`src/rtl/counter_seq_ctrl.sv`:
```
// AXI4-Lite master that runs one measurement run on the counter peripheral:
// program INIT_VAL, enable, poll COUNT until threshold or poll limit, then disable.
module counter_seq_ctrl #(
  parameter logic [31:0] ADDR_CTRL  = 32'h00,
  parameter logic [31:0] ADDR_COUNT = 32'h04,
  parameter logic [31:0] ADDR_INIT  = 32'h08,
  parameter int unsigned POLL_GAP   = 4,
  parameter logic [31:0] POLL_MAX   = 32'd1024
) (
  input  logic        clk,
  input  logic        rst_n,
  input  logic        start,
  input  logic [31:0] init_val,
  input  logic [31:0] threshold,
  output logic        busy,
  output logic        done,
  output logic        err,
  output logic [31:0] final_count,
  output logic        awvalid,
  input  logic        awready,
  output logic [31:0] awaddr,
  output logic        wvalid,
  input  logic        wready,
  output logic [31:0] wdata,
  output logic [3:0]  wstrb,
  input  logic        bvalid,
  output logic        bready,
  input  logic [1:0]  bresp,
  output logic        arvalid,
  input  logic        arready,
  output logic [31:0] araddr,
  input  logic        rvalid,
  output logic        rready,
  input  logic [31:0] rdata,
  input  logic [1:0]  rresp
);

  typedef enum logic [2:0] {IDLE, WR_INIT, WR_EN, RD_CNT, GAP, WR_DIS, DONE} state_t;

  state_t      state, state_next;
  logic        aw_done, w_done, ar_done;
  logic [31:0] init_reg, thr_reg, read_cnt, read_cnt_inc;
  logic [7:0]  gap_cnt;
  logic        err_set, is_wr, b_hs, r_hs;

  always_comb begin
    is_wr        = (state == WR_INIT) || (state == WR_EN) || (state == WR_DIS);
    busy         = (state != IDLE) && (state != DONE);
    done         = (state == DONE);
    awvalid      = is_wr && !aw_done;
    wvalid       = is_wr && !w_done;
    bready       = is_wr;
    wstrb        = 4'hF;
    arvalid      = (state == RD_CNT) && !ar_done;
    rready       = (state == RD_CNT);
    araddr       = (state == RD_CNT) ? ADDR_COUNT : 32'h0;
    b_hs         = bvalid && bready;
    r_hs         = rvalid && rready;
    read_cnt_inc = (read_cnt == 32'hFFFF_FFFF) ? read_cnt : read_cnt + 32'd1;
    awaddr       = 32'h0;
    wdata        = 32'h0;
    case (state)
      WR_INIT: begin awaddr = ADDR_INIT; wdata = init_reg; end
      WR_EN:   begin awaddr = ADDR_CTRL; wdata = 32'h1;    end
      WR_DIS:  begin awaddr = ADDR_CTRL; wdata = 32'h0;    end
      default: ;
    endcase
  end

  // Any error response before the disable still routes through WR_DIS so the counter is stopped.
  always_comb begin
    state_next = state;
    err_set    = 1'b0;
    case (state)
      IDLE:    if (start) state_next = WR_INIT;
      WR_INIT: if (b_hs) begin
                 if (bresp != 2'b00) begin err_set = 1'b1; state_next = WR_DIS; end
                 else state_next = WR_EN;
               end
      WR_EN:   if (b_hs) begin
                 if (bresp != 2'b00) begin err_set = 1'b1; state_next = WR_DIS; end
                 else state_next = RD_CNT;
               end
      RD_CNT:  if (r_hs) begin
                 if (rresp != 2'b00) begin
                   err_set    = 1'b1;
                   state_next = WR_DIS;
                 end else if (rdata >= thr_reg) begin
                   state_next = WR_DIS;
                 end else if ((POLL_MAX != 32'd0) && (read_cnt_inc == POLL_MAX)) begin
                   err_set    = 1'b1;
                   state_next = WR_DIS;
                 end else begin
                   state_next = GAP;
                 end
               end
      GAP:     if (gap_cnt == 8'(POLL_GAP)) state_next = RD_CNT;
      WR_DIS:  if (b_hs) begin
                 if (bresp != 2'b00) err_set = 1'b1;
                 state_next = DONE;
               end
      DONE:    state_next = IDLE;
      default: state_next = IDLE;
    endcase
  end

  // Per-phase handshake flags and the gap counter restart on every state change.
  always_ff @(posedge clk) begin
    if (!rst_n) begin
      state       <= IDLE;
      aw_done     <= 1'b0;
      w_done      <= 1'b0;
      ar_done     <= 1'b0;
      gap_cnt     <= 8'd0;
      init_reg    <= 32'h0;
      thr_reg     <= 32'h0;
      read_cnt    <= 32'h0;
      err         <= 1'b0;
      final_count <= 32'h0;
    end else begin
      state <= state_next;
      if (state != state_next) begin
        aw_done <= 1'b0;
        w_done  <= 1'b0;
        ar_done <= 1'b0;
        gap_cnt <= 8'd0;
      end else begin
        if (awvalid && awready) aw_done <= 1'b1;
        if (wvalid && wready)   w_done  <= 1'b1;
        if (arvalid && arready) ar_done <= 1'b1;
        if (state == GAP)       gap_cnt <= gap_cnt + 8'd1;
      end
      if (state == IDLE && start) begin
        init_reg    <= init_val;
        thr_reg     <= threshold;
        read_cnt    <= 32'h0;
        err         <= 1'b0;
        final_count <= 32'h0;
      end
      if (state == RD_CNT && r_hs) begin
        final_count <= rdata;
        read_cnt    <= read_cnt_inc;
      end
      if (err_set) err <= 1'b1;
    end
  end

endmodule

```
`config.mk`:
```
export PLATFORM = asap7
export DESIGN_NAME = counter_seq_ctrl
export DESIGN_NICKNAME = d
export VERILOG_FILES = /design/src/rtl/counter_seq_ctrl.sv
export SDC_FILE = /design/constraint.sdc
export NUM_CORES = 1
export LEC_CHECK = 0
export ABC_AREA = 1
export BUFFER_PORTS_ARGS = -buffer_cell BUFx2_ASAP7_75t_R
export CORE_ASPECT_RATIO = 0.5
export CORE_MARGIN = 1.2
export CORE_UTILIZATION = 45
export CORNER = BC
export CTS_BUF_LIST = BUFx8_ASAP7_75t_R
export CTS_CLUSTER_DIAMETER = 10
export CTS_CLUSTER_SIZE = 25
export DETAILED_ROUTE_END_ITERATION = 8
export PLACE_DENSITY = 0.7
export SLEW_MARGIN = 40
export SYNTH_ARGS = -nofsm -noshare
export SYNTH_HDL_FRONTEND = slang
export SYNTH_SLANG_ARGS = --single-unit
```
`constraint.sdc`:
```
# times in ps, capacitances in fF
create_clock -name clk -period 380 [get_ports clk]
set_clock_uncertainty 5 [all_clocks]
set_input_delay 95 -clock clk [delete_from_list [all_inputs] [get_ports clk]]
set_output_delay 95 -clock clk [all_outputs]
set_load 1 [all_outputs]
```
==> summary.md, run 1 <==
| Metric | Value |
|---|---|
| Starting DRT DRC Count | between 100 and 150 |
| Int Power | 0.000965 W |
| Worst-Margin Slew | 137 ps |
| Remaining DRCs | 0 |
| Leak pwr | about 86 nW |
| Synth Cell Area | 123 um2 |
| Setup violators final | 0 |
| Drt first pass iters | 3 |
| Wirelength per Cell | 2.17 um |
| Endpoint type of the worst setup path | primary output |
| Area occupied by multi-input gates | 68.7 um2 |
| Power Density | 9890 nW/um2 |
| Final ANT Viol Nets | 0 |
| Slew headroom | 0.572 |
| Syn avg cell area | 0.121 um2 |
| Die width | 25.8 um |
| Area delta synth->final | 12.9% |
| Syn. warnings | 1 |
| Skew-Pair Late Insertion Delay | 50 ps |
| Top Ports | 248 |
| WHS | 40.7 ps |
| Hpwl dp | 2.15 mm |
| Fraction of layout cells with a size suffix above 1 | 0.367 |
| FF+latch area | roughly 42 um2 |
| Tot GR Track Use | 0.0915 |
| Core Rows | 42 |
| Root buffer cell | BUFx8 |
| Core Region | approximately 260 um2 |
| H-tree levels | 4 |
| Top-area cell type share of the netlist area | 0.338 |
| Sink Count | 143 |
| CTS tree | done |
| Port buffer count | 181 |
| Max cap viols | 0 |
| Total Neg Setup Slack | 0 ps |
| CP Cell Sequence | INVx1 > AND3x1 > INVx1 > BUFx3 > NOR2x1 > BUFx2 |
| Outcome | complete, no violations |
| Critical Path AT | 271 ps |
| Fin crit share | 0.976 |
| Crit Path Class | flip-flop to primary output |
| Placement Cell Area | 134 um2 |
| CTS max path bufs | 2 |
| Gate power share | 0.179 |
| Synth Instances | 1,024 |
| Die Ht | 14.1 um |
| Switching share of power | 0.299 |
| DP Cell Count | 1,247 |
| Routed vias | ~9,100 |
| DIE AREA | between 300 and 400 um2 |
| Yosys reg bits | 143 |
| Worst-path clk slew | 13 ps |
| CP Data Required Time | 280 ps |
| First-pass GRT wire length | between 4 and 5 mm |
| Crit-path max FO | 31 |
| Register area share after synthesis | 0.338 |
| Final Instance Area | approximately 140 um2 |
| R2R cell count | 13 |
| Largest net degree at the start of global routing | 47 |
| Startpoint types | flip-flop |
| Hold depth | 3 |
| Finished Layout Cells | 1,279 |
| Sw Pwr | slightly above 0.0004 W |
| Total Wirelength | 2.78 mm |
| Cts repair resizes | 0 |
| Placer Congestion | 0.599 |
| FILL cells | 1,357 |
| CP most frequent cell | INVx1 |
| Hold_buf cts | 0 |
| Top cells by area, synth | DFFHQNx1 (34%), NOR2x1 (10%), NAND2x1 (10%) |
| Antenna Cells | 0 |
| Nets | 1,290 |
| Synth unique cells | 34 |
| Leading area contributor after synthesis | DFFHQNx1 |
| Peak Freq | 2.70 GHz |
| TritonCTS Buffers | 17 |
| # Post-CTS Setup Buffers | 0 |
| Slowest stage delay, CP | 54 ps |
| Clock share of power | 0.358 |
| Min Tclk post-route | 371 ps |
| Type of the most critical hold path | flip-flop to flip-flop |
| Maximum VDD drop | approximately 4.3 mV |
| Flop pwr share | 0.463 |
| RSZ-0062 raised after global routing | no |
| Max-slew violation count | 0 |
| Number of global-route vias before repair | 8,685 |
| Initial Utilization | 0.466 |
| Final hold viol count | 0 |
| CP max stage cell | DFFHQNx1 |
| Remaining global-route overflow | 0 |
| Via density | about 7.1 |
through the flow:
stage                     total power (W)  utilization  setup WS, ps
after floorplan                  0.000863            -          81.0
after global placement           0.000899        0.508          42.2
after detailed placement         0.000900        0.508          31.8
after CTS                         0.00138        0.527          16.9
after global routing              0.00142        0.527          3.40
final                             0.00138        0.527          8.99
critical path, delay by kind of cell, from the launching register on:
kind                   cells  cell delay [ps]
flip-flops                 1               54
AND/OR/NAND/NOR            2               51
buffers and inverters      4               88
Yosys cell counts:
cell      number
AO22x1         4
AND3x1        14
OR5x1          1
NAND3x1        8
OAI21x1       28
INVx1         89
OA211x2       65
BUFx2        115
OA22x2         2
XNOR2x2        6
AOI22x1        2
XOR2x2        22
BUFx3          4
AO21x1        16
TIELOx1        1
AND4x1         1
NAND2x2        2
MAJx2          6
AOI21x1       32
NAND2x1      142
NOR2x1       146
NOR3x1         6
OAI22x1       12
AO32x1        40
OR3x1          3
BUFx6f         2
AND2x2        64
OR2x2          8
OR4x1          3
AOI211x1       1
OA21x2        32
TIEHIx1        1
NOR2x2         3
DFFHQNx1     143
cells in the final DEF (no fill, tap or decap), drive strengths merged, types with 2 or more instances in the layout:
cell	netlist	final
CKINVDC	0	2
OA21	32	32
NAND3	8	8
NAND2	144	144
OA22	2	2
OAI22	12	12
AND2	64	64
OR3	3	3
AO22	4	4
OAI21	28	28
NOR2	149	149
NOR3	6	6
AO32	40	40
OR2	8	8
AO21	16	16
OR4	3	3
INV	89	101
AOI21	32	32
AOI22	2	2
TIELO	1	62
DFFHQN	143	143
AND3	14	14
OA211	65	65
BUF	121	214
XNOR2	6	6
TIEHI	1	4
XOR2	22	22
MAJ	6	6
power by group through the flow:
| stage | Combinational (W) | Sequential [W] | Clock (W) |
|---|---|---|---|
| global route | 0.000259 | 0.000639 | 0.000517 |
| global placement | 0.000243 | 0.000656 | 0 |
| finish | 0.000246 | 0.000638 | 0.000493 |
| floorplan | 0.000211 | 0.000652 | 0 |
| detailed placement | 0.000244 | 0.000656 | 0 |
| CTS | 0.000246 | 0.000638 | 0.000499 |
layout make-up:
class | count | area share
Clock buffer | 18 | 0.0226
Clock inverter | 14 | 0.0127
Inverter | 89 | 0.0282
Multi-Input combinational cell | 669 | 0.493
Sequential cell | 143 | 0.299
Tap cell | 84 | 0.0176
Tie cell | 66 | 0.0207
Timing Repair Buffer | 196 | 0.106
kinds of logic (layout without fill, tap and decap cells):
group | Yosys count | in the layout | share of synthesized area
AOI/OAI and AO/OA | 234 | 234 | 0.218
xor gates and xnor gates | 28 | 28 | 0.0364
adders and majority gates | 6 | 6 | 0.00638
buffers and inverters | 210 | 317 | 0.105
DFF | 143 | 143 | 0.338
other | 2 | 66 | 0.000709
and+or+nand+nor | 401 | 401 | 0.296
per-layer routing:
layer / track usage / up-vias / wire [um]
M1: - / 3569 / -
M2: 0.191 / 4745 / 1010
M3: 0.178 / 597 / 1280
M4: 0.0305 / 218 / 231
M6: 0 / 0 / 0
M5: 0.0498 / 0 / 253
M7: 0 / - / 0
worst paths after layout:
| kind | endpoint | startpoint | slack (ps) |
|---|---|---|---|
| max reg2reg | gap_cnt[6] | read_cnt[0] | 37 |
| min reg2reg | ar_done | ar_done | 41 |
| max | wdata[10] | state[0] | 9 |
| min | ar_done | ar_done | 41 |
(Power assumes the default switching activity.)
==> run 2: changes to the inputs <==
CORE_UTILIZATION = 30   (was 45)
PLACE_DENSITY = not set   (was 0.7)
==> run 2 against run 1 <==
Compared with the run above:
- register-to-register slack better by 3 ps
- count of clock-buffer cells in the layout unchanged
- non-clock buffer count up 2
- largest cell class unchanged
- combinational power about the same
- setup slack better by 13 ps
- first-iteration DRC count up 33%
- sequential power about the same
- power down 2.3%
- hold slack better by 1.1 ps
- critical path depth unchanged
- die area up 43%
==> summary.md, run 2 (synthesized netlist as in run 1, its figures left out) <==
| Metric | Value |
|---|---|
| Endpoint type of the worst setup path | primary output |
| RR Endpoint | gap_cnt[4] |
| Hold path endpoint | ar_done |
| Hold depth | 3 (unchanged) |
| Routed vias | 9,209 (+0.88%) |
| Switching share of power | 0.290 (-0.00891) |
| Int Power | 0.000954 W (-1.1%) |
| WHS | 41.8 ps (+1.14 ps) |
| Reg2reg start | read_cnt[0] |
| Fin crit share | 0.942 (-0.0344) |
| Commonest cells after routing, fill and taps aside | BUFx2 (181), NOR2x1 (146), DFFHQNx1 (143) |
| M2 Wirelength | 1.05 mm (+4.4%) |
| Hold_buf cts | 0 (unchanged) |
| Crit Path Class | flip-flop to primary output |
| Minimum setup slack among reg-to-reg paths | 40 ps (+3 ps) |
| Die width | 31.1 um (+20%) |
| Hpwl dp | 2.32 mm (+7.9%) |
| Flop pwr share | 0.475 (+0.012) |
| Commonest non-fill, non-tap cell in the layout | BUFx2 |
| Sink Count | 143 (unchanged) |
| Place WS | 37.6 ps (+5.75 ps) |
| Setup violators final | 0 (unchanged) |
| Die Ht | 16.7 um (+19%) |
| Antenna Cells | 0 (unchanged) |
| DP Cell Count | 1,296 (+3.9%) |
| Number of global-route vias before repair | 8,846 (+1.9%) |
| Core Rows | 52 (+24%) |
| Tot GR Track Use | 0.0689 (-0.0227) |
| Port buffer count | 181 (unchanged) |
| RSZ-0062 raised after global routing | no |
| First-pass GRT wire length | 4.58 mm (+6.8%) |
| Clock share of power | 0.340 (-0.018) |
| Skew-Pair Late Insertion Delay | 50 ps (about the same) |
| Finished Layout Cells | 1,325 (+3.6%) |
| Core Region | 402 um2 (+52%) |
| Max-slew violation count | 0 (unchanged) |
| Post-layout worst setup margin | 22.0 ps (+13.1 ps) |
| Starting DRT DRC Count | 158 (+33%) |
| CP Cell Sequence | INVx1 > AND3x1 > INVx2 > BUFx6f > NOR2x1 > BUFx2 |
| Initial Utilization | 0.307 (-0.159) |
| Total Neg Setup Slack | 0 ps (unchanged) |
| R2R cell count | 14 (+1) |
| Crit-path max FO | 16 (-48%) |
| Hold_sp | ar_done |
| Largest net degree at the start of global routing | 55 (+17%) |
| CP max stage cell | DFFHQNx1 |
| Slowest stage delay, CP | 52 ps (-2 ps) |
| Slew headroom | 0.466 (-0.106) |
| Placer Congestion | 0.569 (-5.1%) |
| Critical Path AT | 258 ps (-13 ps) |
| Worst-path clk slew | 13 ps (about the same) |
| Final ANT Viol Nets | 0 (unchanged) |
| TritonCTS Buffers | 17 (unchanged) |
| Drt first pass iters | 4 (+1) |
| CP Data Required Time | 280 ps (about the same) |
| H-tree levels | 4 (unchanged) |
| Peak Freq | 2.79 GHz (+3.6%) |
| Max cap viols | 0 (unchanged) |
| Power Density | 9610 nW/um2 (-2.8%) |
| Final hold viol count | 0 (unchanged) |
| Total Wirelength | 2.98 mm (+7.4%) |
| Min Tclk post-route | 358 ps (-13.1 ps) |
| DIE AREA | 520 um2 (+43%) |
| Outcome | complete, no violations |
| M3 wire length | 1.49 mm (+16%) |
| FILL cells | 1,894 (+40%) |
| Gate power share | 0.185 (+0.006) |
| Nets | 1,292 (+0.16%) |
| Worst-Margin Slew | 171 ps (+33.8 ps) |
| Startpoint types | flip-flop |
| Remaining global-route overflow | 0 (unchanged) |
| CTS max path bufs | 2 (unchanged) |
| Via density | 6.95 (-2.6%) |
| Fraction of layout cells with a size suffix above 1 | 0.367 (-0.000530) |
| Root buffer cell | BUFx8 |
| Remaining DRCs | 0 (unchanged) |
| Type of the most critical hold path | flip-flop to flip-flop |
| Sw Pwr | 0.000391 W (-5.2%) |
| Wirelength per Cell | 2.25 um (+3.7%) |
| Leak pwr | 86.2 nW (about the same) |
| CTS tree | done |
| Area delta synth->final | 13.4% |
| Maximum VDD drop | 3.41 mV (-20%) |
| DR WL M4 | 224 um (-3.0%) |
| Top Ports | 248 (unchanged) |
==> run 2: layout make-up <==
type                       count  area [um2]  share of cell area
clock buffer                  18        3.15              0.0225
tie                           66        2.89              0.0206
clock inverter                11       0.860             0.00615
timing repair buffer         198        14.9               0.107
multi-input combinational    669        68.7               0.491
tap                          131        3.82              0.0273
inverter                      89        3.94              0.0281
sequential                   143        41.7               0.298
==> run 2: worst max-delay path: cells and delay by family (launching register included) <==
| family | cells | cell delay [ps] |
|---|---|---|
| flops | 1 | 52 |
| buf+inv | 4 | 97 |
| simple gates | 2 | 49 |
==> run 2: through the flow <==
stage | power (W) | cell area, um2 | utilization
3_5_place_dp | 0.000904 | 136 | 0.338
4_1_cts | 0.00135 | 140 | 0.348
3_3_place_gp | 0.000902 | 136 | 0.338
2_1_floorplan | 0.000863 | 126 | -
5_1_grt | 0.00138 | 140 | 0.348
6_report | 0.00134 | 140 | 0.348
==> run 2: how the worst max path moves through the flow <==
stage,startpoint,end,cells after the start
global placement,read_cnt[0],ar_done,14
CTS,state[0],wdata[18],6
finish,state[0],wdata[12],6
floorplan,read_cnt[0],ar_done,15
detailed placement,read_cnt[0],gap_cnt[2],14
global route,state[0],wdata[11],6
==> run 2: power groups by stage <==
stage	registers, W	clock network, W	logic (W)
floorplan	0.000652	0	0.000211
global placement	0.000656	0	0.000246
detailed placement	0.000656	0	0.000248
CTS	0.000639	0.000464	0.000249
global route	0.000640	0.000481	0.000262
finish	0.000639	0.000457	0.000249
==> run 2: timing repair <==
| item | CTS | global route |
|---|---|---|
| setup endpoints to repair | 0 | 22 |
| gates resized for setup | 0 | 1 |
| setup buffers | 0 | 0 |
==> run 2: per-layer routing <==
layer,part of all wire,global-route usage
M2,0.35,0.137
M3,0.50,0.147
M4,0.075,0.0225
M5,0.071,0.0286
M6,0,0
M7,0,0
